## config.mk

```make
export PLATFORM = ihp-sg13g2
export DESIGN_NAME = apb_timer_flat
export DESIGN_NICKNAME = d
export VERILOG_FILES = /design/src/rtl/apb_timer_pkg.sv /design/src/rtl/apb_timer_if.sv /design/src/rtl/apb_timer_counter.sv /design/src/rtl/apb_timer.sv /design/src/flat_wrapper.sv
export SDC_FILE = /design/constraint.sdc
export NUM_CORES = 1
export LEC_CHECK = 0
export ABC_AREA = 0
export BUFFER_PORTS_ARGS = -buffer_cell sg13g2_buf_4
export CAP_MARGIN = 20
export CORE_MARGIN = 20
export CORE_UTILIZATION = 35
export CTS_BUF_LIST = sg13g2_buf_16
export CTS_CLUSTER_SIZE = 6
export DETAILED_ROUTE_END_ITERATION = 10
export GPL_TIMING_DRIVEN = 0
export HOLD_SLACK_MARGIN = 0.06
export PLACE_DENSITY = 0.61
export SYNTH_ARGS = -nofsm -noshare
export SYNTH_HDL_FRONTEND = slang
export SYNTH_HIERARCHICAL = 1
export SYNTH_SLANG_ARGS = --single-unit
```

## constraint.sdc

```tcl
create_clock -name pclk -period 3.1 [get_ports pclk]
set_input_delay 0.155 -clock pclk [delete_from_list [all_inputs] [get_ports pclk]]
set_output_delay 0.155 -clock pclk [all_outputs]
set_load 0.005 [all_outputs]
```

## src/rtl/apb_timer_pkg.sv

```systemverilog
// Shared constants for the APB machine timer: register map, CTRL field layout,
// compare reset value and the wait-state ceiling.
package apb_timer_pkg;

    localparam logic [7:0] OFF_CTRL     = 8'h00;
    localparam logic [7:0] OFF_MTIME_LO = 8'h04;
    localparam logic [7:0] OFF_MTIME_HI = 8'h08;
    localparam logic [7:0] OFF_CMP_LO   = 8'h0C;
    localparam logic [7:0] OFF_CMP_HI   = 8'h10;
    localparam logic [7:0] OFF_STATUS   = 8'h14;

    localparam int CTRL_EN_BIT    = 0;
    localparam int CTRL_IE_BIT    = 1;
    localparam int CTRL_PRESC_LSB = 8;
    localparam int CTRL_PRESC_MSB = 15;

    localparam logic [63:0] CMP_RESET = 64'hFFFF_FFFF_FFFF_FFFF;

    localparam int unsigned WAIT_STATES_MAX = 7;

    typedef struct packed {
        logic [7:0] presc;
        logic       ie;
        logic       en;
    } ctrl_t;

    function automatic logic [31:0] ctrl_to_word(input ctrl_t c);
        logic [31:0] w;
        w = '0;
        w[CTRL_EN_BIT]                     = c.en;
        w[CTRL_IE_BIT]                     = c.ie;
        w[CTRL_PRESC_MSB:CTRL_PRESC_LSB]   = c.presc;
        return w;
    endfunction

endpackage

```

## src/rtl/apb_timer_if.sv

```systemverilog
// APB bus bundle between the CPU-side master and the timer completer.
interface apb_timer_if;
    import apb_timer_pkg::*;

    logic        psel;
    logic        penable;
    logic        pwrite;
    logic [31:0] paddr;
    logic [31:0] pwdata;
    logic [31:0] prdata;
    logic        pready;

    // Handshake: a transfer is in ACCESS while psel & penable; it completes on the
    // rising edge where pready is also high, and only then do writes or read side
    // effects take place. prdata is meaningful only in that completing read cycle.
    modport master (
        output psel, penable, pwrite, paddr, pwdata,
        input  prdata, pready
    );

    modport slave (
        input  psel, penable, pwrite, paddr, pwdata,
        output prdata, pready
    );

endinterface

```

## src/rtl/apb_timer_counter.sv

```systemverilog
// Prescaled 64-bit free-running MTIME with per-half software load and an
// unsigned MTIME >= CMP comparator.
module timer_counter
    import apb_timer_pkg::*;
(
    input  logic        clk_i,
    input  logic        rst_ni,
    input  logic        en_i,
    input  logic [7:0]  presc_i,
    input  logic        pcnt_clr_i,
    input  logic        ld_lo_i,
    input  logic        ld_hi_i,
    input  logic [31:0] ld_data_i,
    input  logic [63:0] cmp_i,
    output logic [63:0] mtime_o,
    output logic        hit_o
);

    logic [7:0]  pcnt_q, pcnt_d;
    logic [63:0] mtime_q, mtime_d;
    logic        tick;

    always_comb begin
        tick    = en_i && (pcnt_q == presc_i);
        pcnt_d  = pcnt_q;
        if (pcnt_clr_i) begin
            pcnt_d = '0;
        end else if (en_i) begin
            pcnt_d = tick ? 8'd0 : pcnt_q + 8'd1;
        end
        // A software load of either half wins over the tick for the whole cycle.
        mtime_d = mtime_q;
        if (ld_lo_i || ld_hi_i) begin
            if (ld_lo_i) mtime_d[31:0]  = ld_data_i;
            if (ld_hi_i) mtime_d[63:32] = ld_data_i;
        end else if (tick) begin
            mtime_d = mtime_q + 64'd1;
        end
    end

    always_ff @(posedge clk_i or negedge rst_ni) begin
        if (!rst_ni) begin
            pcnt_q  <= '0;
            mtime_q <= '0;
        end else begin
            pcnt_q  <= pcnt_d;
            mtime_q <= mtime_d;
        end
    end

    assign mtime_o = mtime_q;
    assign hit_o   = (mtime_q >= cmp_i);

endmodule

```

## src/rtl/apb_timer.sv

```systemverilog
// APB completer for the machine timer: bus handshake with wait states, register
// file, atomic MTIME_HI shadow and the sticky compare interrupt.
module apb_timer
    import apb_timer_pkg::*;
#(
    parameter int unsigned WAIT_STATES = 0
) (
    input  logic        pclk,
    input  logic        preset_n,
    apb_timer_if.slave  bus,
    output logic        timer_irq
);

    localparam int unsigned WS_CLAMP = (WAIT_STATES > WAIT_STATES_MAX) ? WAIT_STATES_MAX : WAIT_STATES;
    localparam logic [2:0]  WS       = 3'(WS_CLAMP);

    logic [2:0]  wait_cnt_q, wait_cnt_d;
    ctrl_t       ctrl_q;
    logic [63:0] cmp_q;
    logic        pend_q, pend_d;
    logic        irq_q;
    logic [31:0] shadow_q;
    logic [63:0] mtime;
    logic        hit;

    logic        access, commit, wr_en, rd_en;
    logic [7:0]  addr;
    logic [31:0] rdata_mux;
    logic        unused_paddr;

    assign access = bus.psel & bus.penable;
    assign addr   = bus.paddr[7:0];
    assign unused_paddr = ^bus.paddr[31:8];

    always_comb begin
        wait_cnt_d = wait_cnt_q;
        if (!access) begin
            wait_cnt_d = '0;
        end else if (wait_cnt_q < WS) begin
            wait_cnt_d = wait_cnt_q + 3'd1;
        end
    end

    // Gating with preset_n keeps pready low for a transfer caught by reset.
    assign bus.pready = access & (wait_cnt_q == WS) & preset_n;
    assign commit     = bus.pready;
    assign wr_en      = commit & bus.pwrite;
    assign rd_en      = commit & ~bus.pwrite;

    timer_counter u_counter (
        .clk_i      (pclk),
        .rst_ni     (preset_n),
        .en_i       (ctrl_q.en),
        .presc_i    (ctrl_q.presc),
        .pcnt_clr_i (wr_en && (addr == OFF_CTRL)),
        .ld_lo_i    (wr_en && (addr == OFF_MTIME_LO)),
        .ld_hi_i    (wr_en && (addr == OFF_MTIME_HI)),
        .ld_data_i  (bus.pwdata),
        .cmp_i      (cmp_q),
        .mtime_o    (mtime),
        .hit_o      (hit)
    );

    // Set beats a simultaneous write-1-to-clear.
    always_comb begin
        pend_d = pend_q;
        if (hit) begin
            pend_d = 1'b1;
        end else if (wr_en && (addr == OFF_STATUS) && bus.pwdata[0]) begin
            pend_d = 1'b0;
        end
    end

    always_ff @(posedge pclk or negedge preset_n) begin
        if (!preset_n) begin
            wait_cnt_q <= '0;
            ctrl_q     <= '0;
            cmp_q      <= CMP_RESET;
            pend_q     <= 1'b0;
            irq_q      <= 1'b0;
            shadow_q   <= '0;
        end else begin
            wait_cnt_q <= wait_cnt_d;
            pend_q     <= pend_d;
            irq_q      <= pend_q & ctrl_q.ie;
            if (wr_en && (addr == OFF_CTRL)) begin
                ctrl_q.en    <= bus.pwdata[CTRL_EN_BIT];
                ctrl_q.ie    <= bus.pwdata[CTRL_IE_BIT];
                ctrl_q.presc <= bus.pwdata[CTRL_PRESC_MSB:CTRL_PRESC_LSB];
            end
            if (wr_en && (addr == OFF_CMP_LO)) cmp_q[31:0]  <= bus.pwdata;
            if (wr_en && (addr == OFF_CMP_HI)) cmp_q[63:32] <= bus.pwdata;
            if (rd_en && (addr == OFF_MTIME_LO)) shadow_q <= mtime[63:32];
        end
    end

    always_comb begin
        rdata_mux = '0;
        case (addr)
            OFF_CTRL:     rdata_mux = ctrl_to_word(ctrl_q);
            OFF_MTIME_LO: rdata_mux = mtime[31:0];
            OFF_MTIME_HI: rdata_mux = shadow_q;
            OFF_CMP_LO:   rdata_mux = cmp_q[31:0];
            OFF_CMP_HI:   rdata_mux = cmp_q[63:32];
            OFF_STATUS:   rdata_mux = {31'd0, pend_q};
            default:      rdata_mux = '0;
        endcase
    end

    assign bus.prdata = rd_en ? rdata_mux : 32'd0;
    assign timer_irq  = irq_q;

endmodule

```

## src/flat_wrapper.sv

```systemverilog
// flat-port wrapper written by rule: the top's interface ports become plain ports
module apb_timer_flat import apb_timer_pkg::*;
#(
    parameter int unsigned WAIT_STATES = 0
)
  (pclk, preset_n, timer_irq, bus_psel, bus_penable, bus_pwrite, bus_paddr, bus_pwdata, bus_prdata, bus_pready);
  apb_timer_if bus_i ();
  input  logic pclk;
  input  logic preset_n;
  output logic timer_irq;
  input wire logic [$bits(bus_i.psel)-1:0] bus_psel;
  input wire logic [$bits(bus_i.penable)-1:0] bus_penable;
  input wire logic [$bits(bus_i.pwrite)-1:0] bus_pwrite;
  input wire logic [$bits(bus_i.paddr)-1:0] bus_paddr;
  input wire logic [$bits(bus_i.pwdata)-1:0] bus_pwdata;
  output wire logic [$bits(bus_i.prdata)-1:0] bus_prdata;
  output wire logic [$bits(bus_i.pready)-1:0] bus_pready;
  assign bus_i.psel = bus_psel;
  assign bus_i.penable = bus_penable;
  assign bus_i.pwrite = bus_pwrite;
  assign bus_i.paddr = bus_paddr;
  assign bus_i.pwdata = bus_pwdata;
  assign bus_prdata = bus_i.prdata;
  assign bus_pready = bus_i.pready;
  apb_timer #(.WAIT_STATES(WAIT_STATES)) u_core (.pclk(pclk), .preset_n(preset_n), .bus(bus_i), .timer_irq(timer_irq));
endmodule
```

==> results.ini, run 1 <==
[sta]
drv_fanout=1
worst_pin_slew_ns=0.748
finClkSkew_ns=0.0155
rsz0062_at_grt=false
clock.fmax_mhz=336
slew_viol_final=0
finalSetupViolCount=0
hold_violations=0
relSlewSlack_pct=70.2
fin_crit_sh_pct=96.0
period_minus_slack_ns=2.97

[global_routing]
metal2_usage_pct=24.3
grt_use_metal4_pct=1.10
top_usage_layer=Metal2
grt_start_max_net_pins=17
grtUsagemetal3_pct=18.0
grt_first_pass_wirelength_mm=95.6
grt_pass1_vias=11800
antenna_found_initial=0
globalRouteTotalUtil_pct=10.7
overflow=0

[yosys]
synth_area_sq_mm=0.0211
yosysUniqueCellTypes=35
synthFlopType=dfrbpq_1
yosysWarnings=5
syn_nets=1483
netlist_instances=1414
synth_top_area_cell=dfrbpq_1
yosysSeqAreaShare_pct=41.7
synth_area_leaders=dfrbpq_1, o21ai_1, mux2_1
synth-seq-cells=180
synth_top_area_share_pct=41.7
synth.avg_cell_area_sq_um=14.9

[setup_path]
crit_fanout=8
crit_start=bus_paddr[2]
cp.required_ns=3.25
crit_type=in2reg
worstSetupStartpointType=primary input
crit_arrival_ns=3.12
critPathCaptureType=flip-flop
rr_startpoint=u_core/u_counter/mtime_o[1]

[route]
ant_nets=0
drcViolationCount=0
drt_pass1_iterations=5
viasPerCell=7.18
vias=12100
wl_mm=67.2
drt_iter0_drc=1028
routedWlPerCell_um=39.8

[clocking]
cts_root_buffer=buf_16
cts_max_level=5
clk_path_buf_depth=3
cts_tree=done
cts_buffers=49
clk_pin_slew_ns=0.02
cts.sinks=180
insertion_delay_ns=0.30

[cells_and_area]
area_growth_pct=22.4
final_cell_mix=o21ai_1, dfrbpq_1, buf_1
fin_area_sq_mm=0.0259
diodes=0
final_nets=1746
final_common_cell=o21ai_1
final.fill_count=3646
drive_gt1_share_pct=12.6

[status]
run_status=complete, but fails checks
violations=fanout limit

[power_and_ir_drop]
clockPowerShare_pct=48.7
seq_power_share_pct=47.1
peakVddDrop_mv=21.8
pwr_density_cell_mw_per_mm2=256
p_leak_nw=2260
power_frac_comb_pct=4.1
power.switching_mw=1.09
p_int_mw=5.53
switching_share_pct=16.4
finalPower_mw=6.62

[placed_design]
dpl.hpwl_mm=53.3
placed_cell_area_sq_mm=0.0230
gp_congestion=0.501
io_buffers=76

[worst_hold_path]
hp-class=in2reg
worstHoldStart=bus_paddr[4]

[die]
initial_core_util_pct=35.6
die_w_um=286
tapCellCount=0
core_sq_mm=0.0593
dieHeight_um=286
die-area_sq_mm=0.0816
rows=64
io_pins=103

[flow_run]
max_cap_violations=0

## final timing paths
| check | end | slack [ns] | cells past startpoint |
|---|---|---|---|
| setup / recovery | u_core/u_counter/mtime_o[17] | 0.13 | 20 |
| hold / removal | u_core/pend_q | 0.28 | 4 |
| setup reg to reg | u_core/u_counter/mtime_o[45] | 0.60 | 14 |
| hold reg to reg | u_core/cmp_q[19] | 0.28 | 2 |
| max in group asynchronous | u_core/ctrl_q[0] | 1.80 | 6 |
| min in group asynchronous | u_core/cmp_q[49] | 0.41 | 3 |
## worst max-delay path: stages
cell and delay [ns]:
buf_2 0.10, buf_4 0.16, buf_4 0.15, buf_4 0.18, buf_2 0.17, buf_4 0.19
buf_1 0.15, buf_2 0.18, nand2b_1 0.11, nor3_1 0.05, buf_1 0.13, buf_2 0.17
nor2_2 0.08, or2_1 0.08, buf_1 0.18, buf_2 0.16, buf_1 0.23, buf_2 0.20
buf_2 0.18, a21oi_1 0.11
## final cells by class
class / instances / area, sq um / share of cell area (%)
Inverter: 117 / 639 / 2.47
Buffer: 122 / 1340 / 5.20
Timing Repair Buffer: 212 / 2440 / 9.43
Clock inverter: 12 / 65.3 / 0.253
Sequential cell: 180 / 8820 / 34.1
Multi-Input combinational cell: 995 / 10300 / 40.0
Clock buffer: 49 / 2220 / 8.59
## cell families (layout without fill, tap and decap cells)
family / after synthesis / count (layout) / share of synthesized area, %
compound gates: 374 / 374 / 17.2
xor+xnor: 55 / 55 / 3.78
buf+inv: 239 / 512 / 9.35
flops: 180 / 180 / 41.7
mux: 71 / 71 / 6.67
simple gates: 495 / 495 / 21.2
## sequential cells by signal (all words and copies together), names as in the netlist
signal,cells
u_core/timer_irq,1
u_core/u_counter/pcnt_q,8
u_core/shadow_q,32
u_core/u_counter/mtime_o,64
u_core/pend_q,1
u_core/ctrl_q,10
u_core/cmp_q,64
## cells in the mapped netlist, types with 2 or more instances
library cell and count:
o21ai_1 208, dfrbpq_1 180, nand2_1 146, inv_1 116
a21oi_1 71, mux2_1 65, a22oi_1 61, buf_1 61
nand2b_1 55, nand3_1 52, xor2_1 43, nor2_1 42
nor2b_1 42, nand4_1 32, buf_2 30, nor4_1 29
nor3_1 28, a21o_1 24, buf_8 19, and2_1 15
buf_4 12, or2_1 12, xnor2_1 12, a221oi_1 10
nand3b_1 9, and3_1 8, and4_1 8, mux4_1 6
or3_1 4, or4_1 4, and4_2 3, nor4_2 3
nor3_2 2
## through the flow
step / hold slack (ns) / TNS, ns / worst slack [ns] / cells / utilization [%]
5_1_grt: 0.228 / 0 / 0.0370 / 1687 / 43.6
4_1_cts: 0.221 / 0 / 0.0403 / 1687 / 43.5
3_5_place_dp: 0.278 / -62.88 / -1.43 / 1593 / 38.7
2_1_floorplan: 0.236 / 0 / 1.23 / 1414 / -
6_report: 0.275 / 0 / 0.125 / 1687 / 43.6
3_3_place_gp: 0.272 / -14.15 / -0.427 / 1490 / 37.5
## power by group through the flow
stage / Sequential (mW) / Clock, mW / Combinational, mW
after floorplan: 3.14 / 0 / 0.102
after global placement: 3.15 / 0 / 0.217
after detailed placement: 3.14 / 0 / 0.243
after CTS: 3.12 / 3.23 / 0.271
after global routing: 3.12 / 3.33 / 0.292
final: 3.12 / 3.23 / 0.274
## per-layer routing
layer	part of all wire, %	routed length (um)	up-vias
Metal2	43	29200	5754
Metal1	-	-	5584
Metal3	47	31300	729
Metal4	9.1	6090	53
Metal5	0.89	597	-
## timing repair
action                                  CTS  global route
gates resized for setup                  15             8
pin swaps                                 1             0
endpoints found under the setup margin   63            33
hold endpoints to repair                 78             0
setup buffers                             1             0
hold buffers                             32             0
No activity file was read; power rests on OpenSTA's default activity.
==> run 2, diff against run 1 <==
==> constraint.sdc (replaced) <==
create_clock -name pclk -period 3.45 [get_ports pclk]
set_input_delay 0.1725 -clock pclk [delete_from_list [all_inputs] [get_ports pclk]]
set_output_delay 0.1725 -clock pclk [all_outputs]
set_load 0.005 [all_outputs]
==> results.ini, run 2 (synthesis gave the netlist of run 1 again) <==
[cells_and_area]
area_growth_pct=22.1
drive_gt1_share_pct=12.3  ; -0.28 points
final_cell_mix=o21ai_1, dfrbpq_1, buf_1
final_common_cell=o21ai_1
diodes=0  ; unchanged
final_nets=1744  ; -0.11%
post-route-util_pct=43.5  ; -0.12 points

[route]
drcViolationCount=0  ; unchanged
vias=12200  ; +0.40%
drt-metal2-wl_mm=29.0  ; -0.69%
routed-wl-metal4_mm=6.14  ; +0.90%
wl_mm=67.1  ; -0.14%
routedWlPerCell_um=39.8  ; about the same
viasPerCell=7.22  ; +0.52%
wl_metal3_mm=31.4  ; +0.35%
drt_iter0_drc=1053  ; +2.4%
drt_pass1_iterations=5  ; unchanged
ant_nets=0  ; unchanged

[clocking]
cts_root_buffer=buf_16
cts_tree=done
clk_pin_slew_ns=0.02  ; about the same
cts_max_level=5  ; unchanged
cts.sinks=180  ; unchanged
clk_path_buf_depth=3  ; unchanged
insertion_delay_ns=0.29  ; about the same
cts_buffers=49  ; unchanged

[global_routing]
grt_first_pass_wirelength_mm=95.6  ; about the same
grt_pass1_vias=11800  ; -0.15%
overflow=0  ; unchanged
antenna_found_initial=0  ; unchanged
grt_start_max_net_pins=17  ; unchanged
globalRouteTotalUtil_pct=10.7  ; about the same

[die]
die_w_um=286  ; unchanged
core_sq_mm=0.0593  ; unchanged
die-area_sq_mm=0.0816  ; unchanged
io_pins=103  ; unchanged
rows=64  ; unchanged
initial_core_util_pct=35.6  ; unchanged
tapCellCount=0  ; unchanged
dieHeight_um=286  ; unchanged

[sta]
worst_pin_slew_ns=0.735  ; -0.0127 ns
rsz0062_at_grt=false
relSlewSlack_pct=70.7  ; +0.51 points
slew_viol_final=0  ; unchanged
drv_fanout=1  ; unchanged
clock.fmax_mhz=303
fin_tns_setup_ns=0  ; unchanged
period_minus_slack_ns=3.30
hold_ws_ns=0.0738  ; -0.201 ns
fin_crit_sh_pct=95.7
hold_violations=0  ; unchanged
worst_slack_ns=0.148  ; +0.0227 ns
finClkSkew_ns=0.0137  ; -0.00186 ns
finalSetupViolCount=0  ; unchanged

[placed_design]
gp_congestion=0.501  ; unchanged
dpl.hpwl_mm=53.3  ; unchanged
io_buffers=76  ; unchanged
post-place-ws_ns=-1.10  ; +0.333 ns

[setup_path]
crit_fanout=8  ; unchanged
slowest_stage=buf_2
path_buf_inv=16  ; +1
crit_path_frequent_cell=buf_2
max_stage_delay_ns=0.22  ; about the same
path_delay_family=buffers and inverters
crit_type=in2reg
crit_arrival_ns=3.46  ; +0.34 ns
critPathCaptureType=flip-flop
path_cells=buf_2, buf_2, buf_2, buf_4, buf_2, buf_4, buf_1, buf_2, nand2b_1, nor3_1, buf_1, buf_1, nor2_1, buf_8, buf_1, buf_1, buf_2, buf_1, buf_2, o21ai_1, a21oi_1
worstSetupStartpointType=primary input
cp.required_ns=3.61  ; +0.36 ns

[power_and_ir_drop]
p_leak_nw=2260  ; +0.12%
peakVddDrop_mv=19.6  ; -10%
pwr_density_cell_mw_per_mm2=231  ; -10%
finalPower_mw=5.95  ; -10%

[flow_run]
max_cap_violations=0  ; unchanged

[status]
violations=fanout limit
run_status=complete, but fails checks

[worst_hold_path]
hp-class=in2reg

run 2: changes by cell type in the layout (fill, tap and decap cells not counted), sizes merged:
cell | before | now
dlygate4sd3 | 32 | 30
run 2: power breakdown:
part | total [mW] | switching (mW) | internal, mW
clock | 2.90 | 0.829 | 2.07
combinational | 0.244 | 0.138 | 0.106
sequential | 2.80 | 0.00857 | 2.80
run 2: metrics by stage:
stage | area [sq um] | std cells
6_report | 25800 | 1685
5_1_grt | 25800 | 1685
4_1_cts | 25800 | 1685
3_5_place_dp | 23000 | 1593
3_3_place_gp | 22200 | 1490
2_1_floorplan | 21100 | 1414
run 2: worst reg2reg max path, stage by stage, from the launching register on:
cell      delay (ns)
dfrbpq_1        0.21
buf_8           0.10
and4_1          0.18
buf_8           0.10
and4_1          0.18
buf_8           0.10
and4_1          0.18
buf_8           0.10
nand3_1         0.08
buf_2           0.12
buf_1           0.17
nor4_1          0.34
nand2_1         0.14
xor2_1          0.12
o21ai_1         0.19
run 2: cell type report:
| cell class | count | area (sq um) |
|---|---|---|
| flip-flops and latches | 180 | 8820 |
| clock inverters | 12 | 65.3 |
| fillers | 3648 | 33500 |
| repair buffers | 210 | 2380 |
| inverters | 117 | 639 |
| multi-input cells | 995 | 10300 |
| plain buffers | 122 | 1340 |
| clock buffers | 49 | 2220 |
run 2: layer usage:
layer	vias to the layer above	part of all wire, %	global-route usage, %
Metal1	5574	-	-
Metal2	5798	43	24.3
Metal3	746	47	18.1
Metal4	50	9.2	1.08
Metal5	-	0.81	0.127
run 2: path summary, 6_finish.rpt:
check,endpoint,startpoint,slack (ns),depth (start not counted)
max,u_core/u_counter/mtime_o[50],bus_paddr[2],0.15,21
min,u_core/cmp_q[16],bus_pwdata[16],0.07,2
max reg2reg,u_core/u_counter/mtime_o[45],u_core/u_counter/mtime_o[1],0.98,14
min reg2reg,u_core/cmp_q[52],u_core/cmp_q[52],0.28,2
max in group asynchronous,u_core/ctrl_q[0],preset_n,2.12,6
min in group asynchronous,u_core/cmp_q[49],preset_n,0.42,3
run 2: what timing repair did:
item / in CTS / in global routing
endpoints found under the hold margin: 68 / 0
setup endpoints to repair: 55 / 45
gates resized for setup: 8 / 5
setup buffers: 1 / 0
pin swaps: 1 / 0
hold buffers: 30 / 0
